===== src/rtl/pmod_mic_array_interface.sv =====
// Multi-channel serial ADC front end for PMOD microphones: shared ncs/sclock generated by a
// clock-enable divider, parallel per-channel shift-in, one-cycle valid strobe and overrun flag.
module pmod_mic_array_interface #(
    parameter int unsigned CHANNELS     = 2,
    parameter int unsigned CLK_DIV      = 16,
    parameter int unsigned FRAME_BITS   = 16,
    parameter int unsigned DATA_BITS    = 12,
    parameter int unsigned QUIET_CYCLES = 32
) (
    input  logic                          clock_i,
    input  logic                          reset_i,
    input  logic [CHANNELS-1:0]           sdata_i,
    input  logic                          start_i,
    input  logic                          continuous_i,
    input  logic                          clear_overrun_i,
    output logic                          sclock_o,
    output logic                          ncs_o,
    output logic                          busy_o,
    output logic [CHANNELS*DATA_BITS-1:0] data_o,
    output logic                          data_valid_o,
    output logic                          overrun_o,
    output logic [15:0]                   sample_count_o
);

    localparam int unsigned DivW   = (CLK_DIV > 1) ? $clog2(CLK_DIV) : 1;
    localparam int unsigned BitW   = $clog2(FRAME_BITS + 1);
    localparam int unsigned QuietW = (QUIET_CYCLES > 1) ? $clog2(QUIET_CYCLES) : 1;

    localparam logic [DivW-1:0]   DivLast   = DivW'(CLK_DIV - 1);
    localparam logic [BitW-1:0]   BitLast   = BitW'(FRAME_BITS);
    localparam logic [QuietW-1:0] QuietLast = QuietW'(QUIET_CYCLES - 1);

    typedef enum logic [2:0] {StIdle, StSetup, StLow, StHigh, StQuiet} state_e;

    state_e                        state_q;
    logic [DivW-1:0]               div_q;
    logic [BitW-1:0]               bit_q;
    logic [QuietW-1:0]             quiet_q;
    logic [FRAME_BITS-1:0]         sr_q [CHANNELS];
    logic                          sclock_q;
    logic                          ncs_q;
    logic                          busy_q;
    logic [CHANNELS*DATA_BITS-1:0] data_q;
    logic                          valid_q;
    logic                          overrun_q;
    logic                          overrun_d;
    logic [15:0]                   count_q;
    logic                          div_last;

    assign div_last = (div_q == DivLast);

    // A start that cannot be honoured takes priority over a same-cycle clear.
    always_comb begin
        overrun_d = overrun_q;
        if (clear_overrun_i) overrun_d = 1'b0;
        if (start_i && (state_q != StIdle)) overrun_d = 1'b1;
    end

    always_ff @(posedge clock_i or posedge reset_i) begin
        if (reset_i) begin
            state_q   <= StIdle;
            div_q     <= '0;
            bit_q     <= '0;
            quiet_q   <= '0;
            sclock_q  <= 1'b1;
            ncs_q     <= 1'b1;
            busy_q    <= 1'b0;
            data_q    <= '0;
            valid_q   <= 1'b0;
            overrun_q <= 1'b0;
            count_q   <= '0;
            for (int unsigned i = 0; i < CHANNELS; i++) sr_q[i] <= '0;
        end else begin
            valid_q   <= 1'b0;
            overrun_q <= overrun_d;
            case (state_q)
                StIdle: begin
                    if (start_i || continuous_i) begin
                        state_q <= StSetup;
                        ncs_q   <= 1'b0;
                        busy_q  <= 1'b1;
                        div_q   <= '0;
                        bit_q   <= '0;
                        for (int unsigned i = 0; i < CHANNELS; i++) sr_q[i] <= '0;
                    end
                end
                StSetup: begin
                    if (div_last) begin
                        state_q  <= StLow;
                        sclock_q <= 1'b0;
                        div_q    <= '0;
                    end else begin
                        div_q <= div_q + 1'b1;
                    end
                end
                StLow: begin
                    // Last low cycle: this edge is the sclock rising edge, sample now.
                    if (div_last) begin
                        state_q  <= StHigh;
                        sclock_q <= 1'b1;
                        div_q    <= '0;
                        bit_q    <= bit_q + 1'b1;
                        for (int unsigned i = 0; i < CHANNELS; i++) begin
                            sr_q[i] <= {sr_q[i][FRAME_BITS-2:0], sdata_i[i]};
                        end
                    end else begin
                        div_q <= div_q + 1'b1;
                    end
                end
                StHigh: begin
                    if (div_last) begin
                        div_q <= '0;
                        if (bit_q == BitLast) begin
                            ncs_q   <= 1'b1;
                            valid_q <= 1'b1;
                            count_q <= count_q + 16'd1;
                            quiet_q <= '0;
                            for (int unsigned i = 0; i < CHANNELS; i++) begin
                                data_q[i*DATA_BITS +: DATA_BITS] <= sr_q[i][DATA_BITS-1:0];
                            end
                            if (QUIET_CYCLES == 0) begin
                                state_q <= StIdle;
                                busy_q  <= 1'b0;
                            end else begin
                                state_q <= StQuiet;
                            end
                        end else begin
                            state_q  <= StLow;
                            sclock_q <= 1'b0;
                        end
                    end else begin
                        div_q <= div_q + 1'b1;
                    end
                end
                StQuiet: begin
                    if (quiet_q == QuietLast) begin
                        state_q <= StIdle;
                        busy_q  <= 1'b0;
                    end else begin
                        quiet_q <= quiet_q + 1'b1;
                    end
                end
                default: state_q <= StIdle;
            endcase
        end
    end

    assign sclock_o       = sclock_q;
    assign ncs_o          = ncs_q;
    assign busy_o         = busy_q;
    assign data_o         = data_q;
    assign data_valid_o   = valid_q;
    assign overrun_o      = overrun_q;
    assign sample_count_o = count_q;

endmodule


===== config.mk =====
export PLATFORM = asap7
export DESIGN_NAME = pmod_mic_array_interface
export DESIGN_NICKNAME = d
export VERILOG_FILES = /design/src/rtl/pmod_mic_array_interface.sv
export SDC_FILE = /design/constraint.sdc
export NUM_CORES = 1
export LEC_CHECK = 0
export ABC_CLOCK_PERIOD_IN_PS = 690
export BUFFER_PORTS_ARGS = -buffer_cell BUFx2_ASAP7_75t_R
export CAP_MARGIN = 15
export CORE_ASPECT_RATIO = 1.2
export CORE_MARGIN = 2
export CORE_UTILIZATION = 59
export CORNER = WC
export DETAILED_ROUTE_END_ITERATION = 16
export PLACE_DENSITY = 0.93
export SYNTH_ARGS = -nofsm -noshare
export SYNTH_HDL_FRONTEND = slang
export SYNTH_SLANG_ARGS = --single-unit
export TNS_END_PERCENT = 10

===== constraint.sdc =====
# times in ps, capacitances in fF
create_clock -name clock_i -period 690 [get_ports clock_i]
set_input_delay 138 -clock clock_i [delete_from_list [all_inputs] [get_ports clock_i]]
set_output_delay 138 -clock clock_i [all_outputs]
set_load 2 [all_outputs]

* Yosys cells after proc, flatten, opt, wreduce, memory -nomap -nowiden
Index checks and enable logic that the tools add are counted.
Word-level totals: register bits 89, input bits 7, output and inout bits 45, logic and storage cells 89
Operators by class: add/sub/neg operators 4, equality and inequality tests 15, multiplexer cells 37, reduce and logical (&&, ||, !) cells 20
Operators with widths (number):
- $mux 28 | 2
- $pmux 28 s2 | 1
- $mux 5 | 5
- $pmux 5 s2 | 2
- $mux 3 | 6
- $add 16x1->16 const B | 1
- $ne 2x2->1 const B | 8
- $pmux 3 s5 | 1
- $mux 1 | 14
- $reduce_bool 2->1 | 6
- $add 5x1->5 const B | 2
- $eq 5x5->1 const B | 2
- $reduce_and 5->1 | 2
- $reduce_and 3->1 | 3
- $mux 4 | 2
- $pmux 4 s2 | 1
- $reduce_and 4->1 | 2
- $eq 3x2->1 const B | 2
- $reduce_bool 3->1 | 2
- $add 4x1->4 const B | 1
- $eq 4x4->1 const B | 1
- $pmux 1 s2 | 2
- $eq 3x1->1 const B | 1
- $eq 3x3->1 const B | 1
- 6 further kinds | 6

* Logic depth before layout (Yosys ltp)
Gate-level depths: netlist of the first run.
word-level depth 4, gate-level depth with buffers 7, depth with buffers taken out 4

* Worst setup path after synthesis of the first run
OpenSTA, ideal clock, no wires.
path kind reg2reg, start register div_q[0], end register data_q[10] (netlist: data_o[10]), setup time 37.9 ps, arrival time 449.9 ps, required time 652.1 ps, slack 202.2 ps, cell stages (with the launch flop) 8, buffers on the path 3, period minus slack after synthesis 487.8 ps, path through DFFASRHQNx1 > OR4x1 > BUFx3 > OR5x1 > BUFx3 > BUFx2 > OA21x2 > AOI21x1
On the way: longest elaborated chain between the ends 2
Ends and longest elaborated chain:
- start: declaration | RTL line 36 | logic [DivW-1:0] div_q;
- start signal: assignment | RTL line 93 | div_q <= div_q + 1'b1;
- start signal: assignment | RTL line 107 | div_q <= div_q + 1'b1;
- start signal: assignment | RTL line 132 | div_q <= div_q + 1'b1;
- $eq 4x4->1 | RTL line 50 | assign div_last = (div_q == DivLast);
- $reduce_and 3->1 (no line)
- end signal: indexed assignment | RTL line 119 | data_q[i*DATA_BITS +: DATA_BITS] <= sr_q[i][DATA_BITS-1:0];
- end: declaration | RTL line 43 | logic [CHANNELS*DATA_BITS-1:0] data_q;
Every way passes these cells. A chain may end at the register's enable or synchronous reset.

* Worst setup path in the final report of the first run
start register div_q[0], end register data_q[15] (netlist: data_o[15])
The elaborated chain is that of the path after synthesis.

==> results of run 1 <==
routing by layer:
layer  part of all wire (%)  GRT usage (%)
M7                        0              0
M6                        0              0
M5                      2.8          1.848
M4                      9.4          2.087
M3                       55          14.50
M2                       33          14.57
placed cells by master (no fill, tap or decap), types with 7 or more instances in the layout:
cell | Yosys | layout
OR5x1 | 10 | 10
XNOR2x2 | 14 | 14
NOR2x1 | 9 | 9
TIEHIx1 | 1 | 86
AND3x1 | 8 | 8
AO21x1 | 7 | 7
OR3x1 | 13 | 13
DFFASRHQNx1 | 86 | 86
OAI22x1 | 23 | 23
INVx1 | 58 | 57
BUFx4 | 0 | 9
OR4x1 | 16 | 16
NAND2x1 | 7 | 7
AOI21x1 | 28 | 28
OR2x2 | 8 | 8
OA21x2 | 29 | 29
BUFx2 | 16 | 56
OAI21x1 | 11 | 11
metrics by stage:
stage	util, %	cells	setup WS, ps	power, W	area [um^2]
2_1_floorplan	-	449	24.43	0.00008354	62.96
3_3_place_gp	69.54	567	136.7	0.00008463	68.13
3_5_place_dp	69.54	567	129.8	0.00008470	68.13
4_1_cts	71.52	583	120.7	0.0001583	70.07
5_1_grt	71.52	583	103.3	0.0001620	70.07
6_report	71.52	583	113.9	0.0001580	70.07
logic make-up after synthesis:
logic type	Yosys count	synth area share (%)
AOI/OAI and AO/OA	105	20.95
DFF	86	55.03
buffers and inverters	79	6.990
and+or+nand+nor	78	12.87
xor gates and xnor gates	15	4.086
other	1	0.07384
worst reg2reg max path, delay by kind of cell, from the launching register on:
family | cells | stage delay, ps
compound gates | 2 | 87
simple gates | 2 | 215
flops | 1 | 132
buf+inv | 1 | 109
cells in the mapped netlist:
cell type,number,share of area [%]
AND2x2,3,0.44
AND3x1,8,1.2
AO21x1,7,1.0
AOI21x1,28,5.5
AOI22x1,3,0.74
BUFx2,16,2.0
BUFx3,5,0.74
DFFASRHQNx1,86,55
INVx1,58,4.3
NAND2x1,7,1.0
NAND3x1,2,0.54
NOR2x1,9,1.3
NOR2x2,1,0.25
NOR3x1,1,0.27
OA211x2,3,0.59
OA21x2,29,5.0
OA33x2,1,0.25
OAI21x1,11,2.2
OAI22x1,23,5.7
OR2x2,8,1.2
OR3x1,13,1.9
OR4x1,16,2.8
OR5x1,10,2.0
TIEHIx1,1,0.074
XNOR2x1,1,0.30
XNOR2x2,14,3.8
sequential cells by signal, summed over array words and instances (netlist names):
| signal | flops |
|---|---|
| sample_count_o | 16 |
| div_q | 4 |
| bit_q | 5 |
| quiet_q | 5 |
| data_o | 24 |
| overrun_o | 1 |
| sr_q | 24 |
| state_q | 3 |
| data_valid_o | 1 |
| ncs_o | 1 |
| sclock_o | 1 |
| busy_o | 1 |
power by group through the flow:
stage	clock network, W	logic (W)	registers [W]
after detailed placement	0	0.00000668	0.0000780
after global placement	0	0.00000661	0.0000780
final	0.0000756	0.00000685	0.0000756
after floorplan	0	0.00000530	0.0000782
after CTS	0.0000760	0.00000668	0.0000756
after global routing	0.0000790	0.00000744	0.0000755
worst max path at each step:
stage | slack, ps | cells past startpoint | start | to
finish | 114 | 5 | div_q[0]$_DFFE_PP0P_ | data_o[15]$_DFFE_PP0P_
global placement | 137 | 5 | div_q[0]$_DFFE_PP0P_ | data_o[19]$_DFFE_PP0P_
CTS | 121 | 5 | div_q[0]$_DFFE_PP0P_ | data_o[15]$_DFFE_PP0P_
global route | 103 | 5 | div_q[0]$_DFFE_PP0P_ | data_o[1]$_DFFE_PP0P_
floorplan | 24 | 1 | reset_i | ncs_o$_DFFE_PP1P_
detailed placement | 130 | 5 | div_q[0]$_DFFE_PP0P_ | data_o[19]$_DFFE_PP0P_
cell type report:
class                           instances  area, um^2
Clock buffer                           13       1.648
Clock inverter                          3      0.2916
Fill cell                             465       27.91
Inverter                               58       2.581
Multi-Input combinational cell        198       22.45
Sequential cell                        86       32.60
Tap cell                               80       2.333
Tie cell                               86       3.762
Timing Repair Buffer                   59       4.403
==> out/metrics.csv, run 1 <==
stage,metric,value,unit
drt,1st-iter DRT viols,180,
drt,post-route ant nets,0,
clocking,postcts setup bufs,0,
power_and_ir_drop,internal power,0.0001125,W
critical_path,flop-to-flop setup slack,114,ps
drt,vias post-DR,3941,
drt,M4 routed WL,103,um
synthesis,Gate Count Post-Synth,364,
power_and_ir_drop,pwr dens,2255,nW/um^2
synthesis,post-synthesis cell area,59.24,um^2
grt,first-pass GRT wire length,1.794,mm
power_and_ir_drop,sequential power share,47.8,%
critical_path,"Buf+Inv Stages, Crit Path",1,
critical_path,CP Launch Type,flip-flop,
drt,vias per cell,6.760,
sta,setup tns final,0,ps
critical_path,family with the most delay on the worst path,simple AND/OR/NAND/NOR gates,
drt,Detailed Route WL,1.095,mm
cells_and_area,synth-to-layout area growth,18.29,%
place,port bufs,51,
synthesis,post-synthesis sequential area ratio,55.03,%
drt,M3 wire len,599,um
sta,post-layout min period,576.1,ps
floorplan,Die X,13.15,um
clocking,Clock Root Buffer,BUFx4,
min_path,Hold Path Cell Cnt,2,
drt,wire length per cell,1.878,um
critical_path,critical path class,reg -> reg,
power_and_ir_drop,leak pwr,759.7,nW
clocking,CTS H-tree lvls,3,
critical_path,Critical Path RT,750,ps
clocking,post-cts resize count,0,
critical_path,CP endpoint kind,flip-flop,
critical_path,Critical Path AT,636,ps
outcome,status,completed,
sta,Slew @ Worst Pin,271.9,ps
drt,DR pass1 iterations,3,
sta,Final Hold Vio Count,0,
floorplan,I/O pins,52,
power_and_ir_drop,Switching Share,28.30,%
clocking,clk sinks,86,
synthesis,Unique masters post-synth,26,
place,RD Place Congestion,0.5708,
min_path,Hold Startpoint,clear_overrun_i,
run,number of max-cap violations,0,
clocking,Clock Tree Buf Depth,2,
sta,clk_skew,6.800,ps
critical_path,Critical Path Max Stage Delay,141,ps
synthesis,Syn Area/Cell,0.1627,um^2
sta,Fmax,1.736,GHz
sta,RSZ-0062 raised after global routing,no,
critical_path,crit path max-delay cell type,OR5x1,
grt,vias in the first global route,3558,
clocking,Num CTS Buffers,9,
grt,largest net degree at the start of global routing,72,
sta,Final Setup Violations,0,
cells_and_area,Antenna Cells,0,
clocking,Clock transition at path regs,37,ps
power_and_ir_drop,Clk pwr share,47.8,%
floorplan,area of the die,196.9,um^2
clocking,CTS tree,built,
cells_and_area,share of cells above drive strength 1,26.84,%
floorplan,Rows,40,
min_path,Hold Path Class,in -> reg,
sta,fin. max-slew vios,0,
place,DP HPWL,779.4,um
synthesis,"Warnings, synthesis",1,
synthesis,"FF+latch count, synth",86,
critical_path,CP cell instances,"OR4x1, OR5x1, BUFx2, OA21x2, AOI21x1",
power_and_ir_drop,worst vdd ir,953.6,uV
min_path,Hold Path Sink,overrun_o$_DFFE_PP0P_,
floorplan,Die H,14.98,um
sta,WHS,48.52,ps
grt,Total GRT Usage,6.795,%
critical_path,CP Max Fanout,25,
critical_path,R2R depth,5,
sta,slew margin rel.,15.04,%
clocking,"Clk Latency, worst-skew pair",95,ps
clocking,hold buffer count at CTS,0,
floorplan,core region area,97.98,um^2
drt,DRC,0,
drt,Routed M2 length,360,um
floorplan,Starting Density,60.46,%
grt,overflow left after global routing,0,
sta,Tcrit/Tclk final,83.49,%
critical_path,worst r2r src,div_q[0]$_DFFE_PP0P_,
power_and_ir_drop,Combinational Power Share,4.3,%
critical_path,reg-to-reg endpoint,data_o[15]$_DFFE_PP0P_,
cells_and_area,post-layout net count,505,
power_and_ir_drop,NetSw,0.00004472,W
Note: power is estimated with default switching activity, not from simulation.
==> run 2: changes to the inputs <==
- ABC_CLOCK_PERIOD_IN_PS: 690 -> 520
- CORE_UTILIZATION: 59 -> 53
- PLACE_DENSITY: 0.93 -> 0.89
- clock period: 690 -> 520 ps (I/O delays scaled with it)
==> run 2 against run 1 <==
Clock skew is 0.41 ps lower. Total power is 30% higher. Fmax is 20% higher. Via count is 0.23% higher. Sequential cell count stayed put. Highest routed layer unchanged. Largest cell class unchanged. Critical path depth stayed put. Global-route usage is 0.40 points lower. Largest power group unchanged. Sequential power is 32% higher. Critical endpoint is now sr_q[5]$_DFFE_PP0P_. Final area is 1.3% higher. Clock power is 27% higher.
==> out/metrics.csv, run 2 (same netlist as run 1, synthesis figures left out) <==
stage,metric,value,unit
outcome,status,completed,
sta,setup tns final,0,ps
cells_and_area,area of the multi-input gates,22.45,um^2
clocking,"Clk Latency, worst-skew pair",94,ps
cells_and_area,"commonest non-fill, non-tap cells in the layout","DFFASRHQNx1, TIEHIx1, BUFx2",
critical_path,Crit. path cell count,5,
sta,Final Setup Violations,0,
clocking,Clock Root Buffer,BUFx4,
drt,1st-iter DRT viols,128,
min_path,Hold Path Class,in -> reg,
sta,clk_skew,6.387,ps
cells_and_area,share of cells above drive strength 1,28.54,%
critical_path,Critical Path RT,579,ps
critical_path,CP endpoint kind,flip-flop,
clocking,hold buffer count at CTS,0,
sta,Tcrit/Tclk final,92.67,%
floorplan,area of the die,212.7,um^2
critical_path,family with the most delay on the worst path,simple AND/OR/NAND/NOR gates,
clocking,CTS tree,built,
sta,Slew @ Worst Pin,188.1,ps
grt,overflow left after global routing,0,
clocking,clk sinks,86,
grt,M4 GRT Util,2.247,%
place,port bufs,51,
critical_path,flop-to-flop setup slack,38,ps
cells_and_area,post-layout net count,517,
drt,M4 routed WL,113,um
drt,Detailed Route WL,1.091,mm
drt,vias per cell,6.594,
clocking,CTS H-tree lvls,3,
clocking,Num CTS Buffers,9,
critical_path,Critical Path Source,div_q[3]$_DFFE_PP0P_,
place,RD Place Congestion,0.5517,
critical_path,R2R depth,5,
drt,wire length per cell,1.821,um
grt,largest net degree at the start of global routing,52,
sta,WHS,13.49,ps
cells_and_area,Antenna Cells,0,
critical_path,critical path class,reg -> reg,
critical_path,reg-to-reg endpoint,sr_q[5]$_DFFE_PP0P_,
floorplan,Rows,42,
power_and_ir_drop,leak pwr,779.4,nW
critical_path,CP Launch Type,flip-flop,
clocking,Clock transition at path regs,38,ps
drt,DRC,0,
drt,vias post-DR,3950,
critical_path,crit path capture,sr_q[5]$_DFFE_PP0P_,
critical_path,worst r2r src,div_q[3]$_DFFE_PP0P_,
grt,first-pass GRT wire length,1.789,mm
critical_path,CP Max Fanout,11,
critical_path,Critical Path Max Stage Delay,106,ps
critical_path,"most used cell, CP",BUFx2,
drt,Routed M2 length,344,um
grt,busiest grt layer,M2,
power_and_ir_drop,pwr dens,2894,nW/um^2
floorplan,Die X,13.65,um
critical_path,Critical Path AT,541,ps
power_and_ir_drop,worst vdd ir,1298,uV
floorplan,Starting Density,54.65,%
drt,post-route ant nets,0,
sta,RSZ-0062 raised after global routing,no,
critical_path,CP cell instances,"OR4x1, BUFx2, OR3x1, BUFx2, OAI22x1",
cells_and_area,register area,32.60,um^2
clocking,post-cts resize count,0,
drt,M3 wire len,598,um
clocking,postcts setup bufs,0,
cells_and_area,synth-to-layout area growth,19.84,%
sta,post-layout min period,481.9,ps
critical_path,crit path max-delay cell type,DFFASRHQNx1,
run,number of max-cap violations,0,
place,DP HPWL,808.6,um
clocking,Clock Tree Buf Depth,2,
min_path,Hold Startpoint,clear_overrun_i,
grt,vias in the first global route,3633,
sta,Final Hold Vio Count,0,
sta,slew margin rel.,41.20,%
cells_and_area,fillers,515,
floorplan,Die H,15.58,um
grt,GR M2 Demand/Resource,13.51,%
floorplan,core region area,108.4,um^2
sta,Fmax,2.075,GHz
drt,DR pass1 iterations,4,
sta,fin. max-slew vios,0,
grt,M3 Usage GRT,13.47,%
grt,Total GRT Usage,6.394,%
floorplan,I/O pins,52,
critical_path,"Buf+Inv Stages, Crit Path",2,
[run 2: worst min-delay path by stage]
stage | slack [ps] | cells past startpoint | end
after floorplan | 79 | 1 | overrun_o$_DFFE_PP0P_
after global placement | 83 | 1 | overrun_o$_DFFE_PP0P_
after detailed placement | 84 | 1 | overrun_o$_DFFE_PP0P_
after CTS | 11 | 2 | overrun_o$_DFFE_PP0P_
after global routing | 7 | 2 | overrun_o$_DFFE_PP0P_
final | 13 | 2 | overrun_o$_DFFE_PP0P_
[run 2: area by class of cell]
type	count	area share [%]
Clock inverter	4	0.4518
Multi-Input combinational cell	198	31.63
Tap cell	84	3.450
Clock buffer	12	2.115
Inverter	58	3.635
Tie cell	86	5.299
Sequential cell	86	45.92
Timing Repair Buffer	71	7.496
[run 2: per-stage QoR]
step | util (%) | instances | cell area (um^2) | setup slack (ps) | power, W
2_1_floorplan | - | 449 | 62.97 | 32.24 | 0.0001104
3_3_place_gp | 63.81 | 583 | 69.17 | 61.38 | 0.0001122
3_5_place_dp | 63.81 | 583 | 69.17 | 49.58 | 0.0001122
4_1_cts | 65.50 | 599 | 70.99 | 43.33 | 0.0002062
5_1_grt | 65.50 | 599 | 70.99 | 26.34 | 0.0002118
6_report | 65.50 | 599 | 70.99 | 38.11 | 0.0002054
[run 2: layer usage]
layer  up-vias  share of wire, %
M7           -                 0
M6           0                 0
M5           0               3.1
M4          45                10
M3         266                55
M2        2196                32
M1        1443                 -
[run 2: worst reg2reg max path: stages, from the launching register on]
cell	delay [ps]
DFFASRHQNx1	106
OR4x1	65
BUFx2	52
OR3x1	99
BUFx2	91
OAI22x1	35
[run 2: where the power goes]
| part | internal [W] | switching (W) | leakage (nW) |
|---|---|---|---|
| logic | 0.00000123 | 0.00000727 | 555 |
| registers | 0.0000996 | 0.000000379 | 193 |
| clock network | 0.0000448 | 0.0000514 | 31.6 |
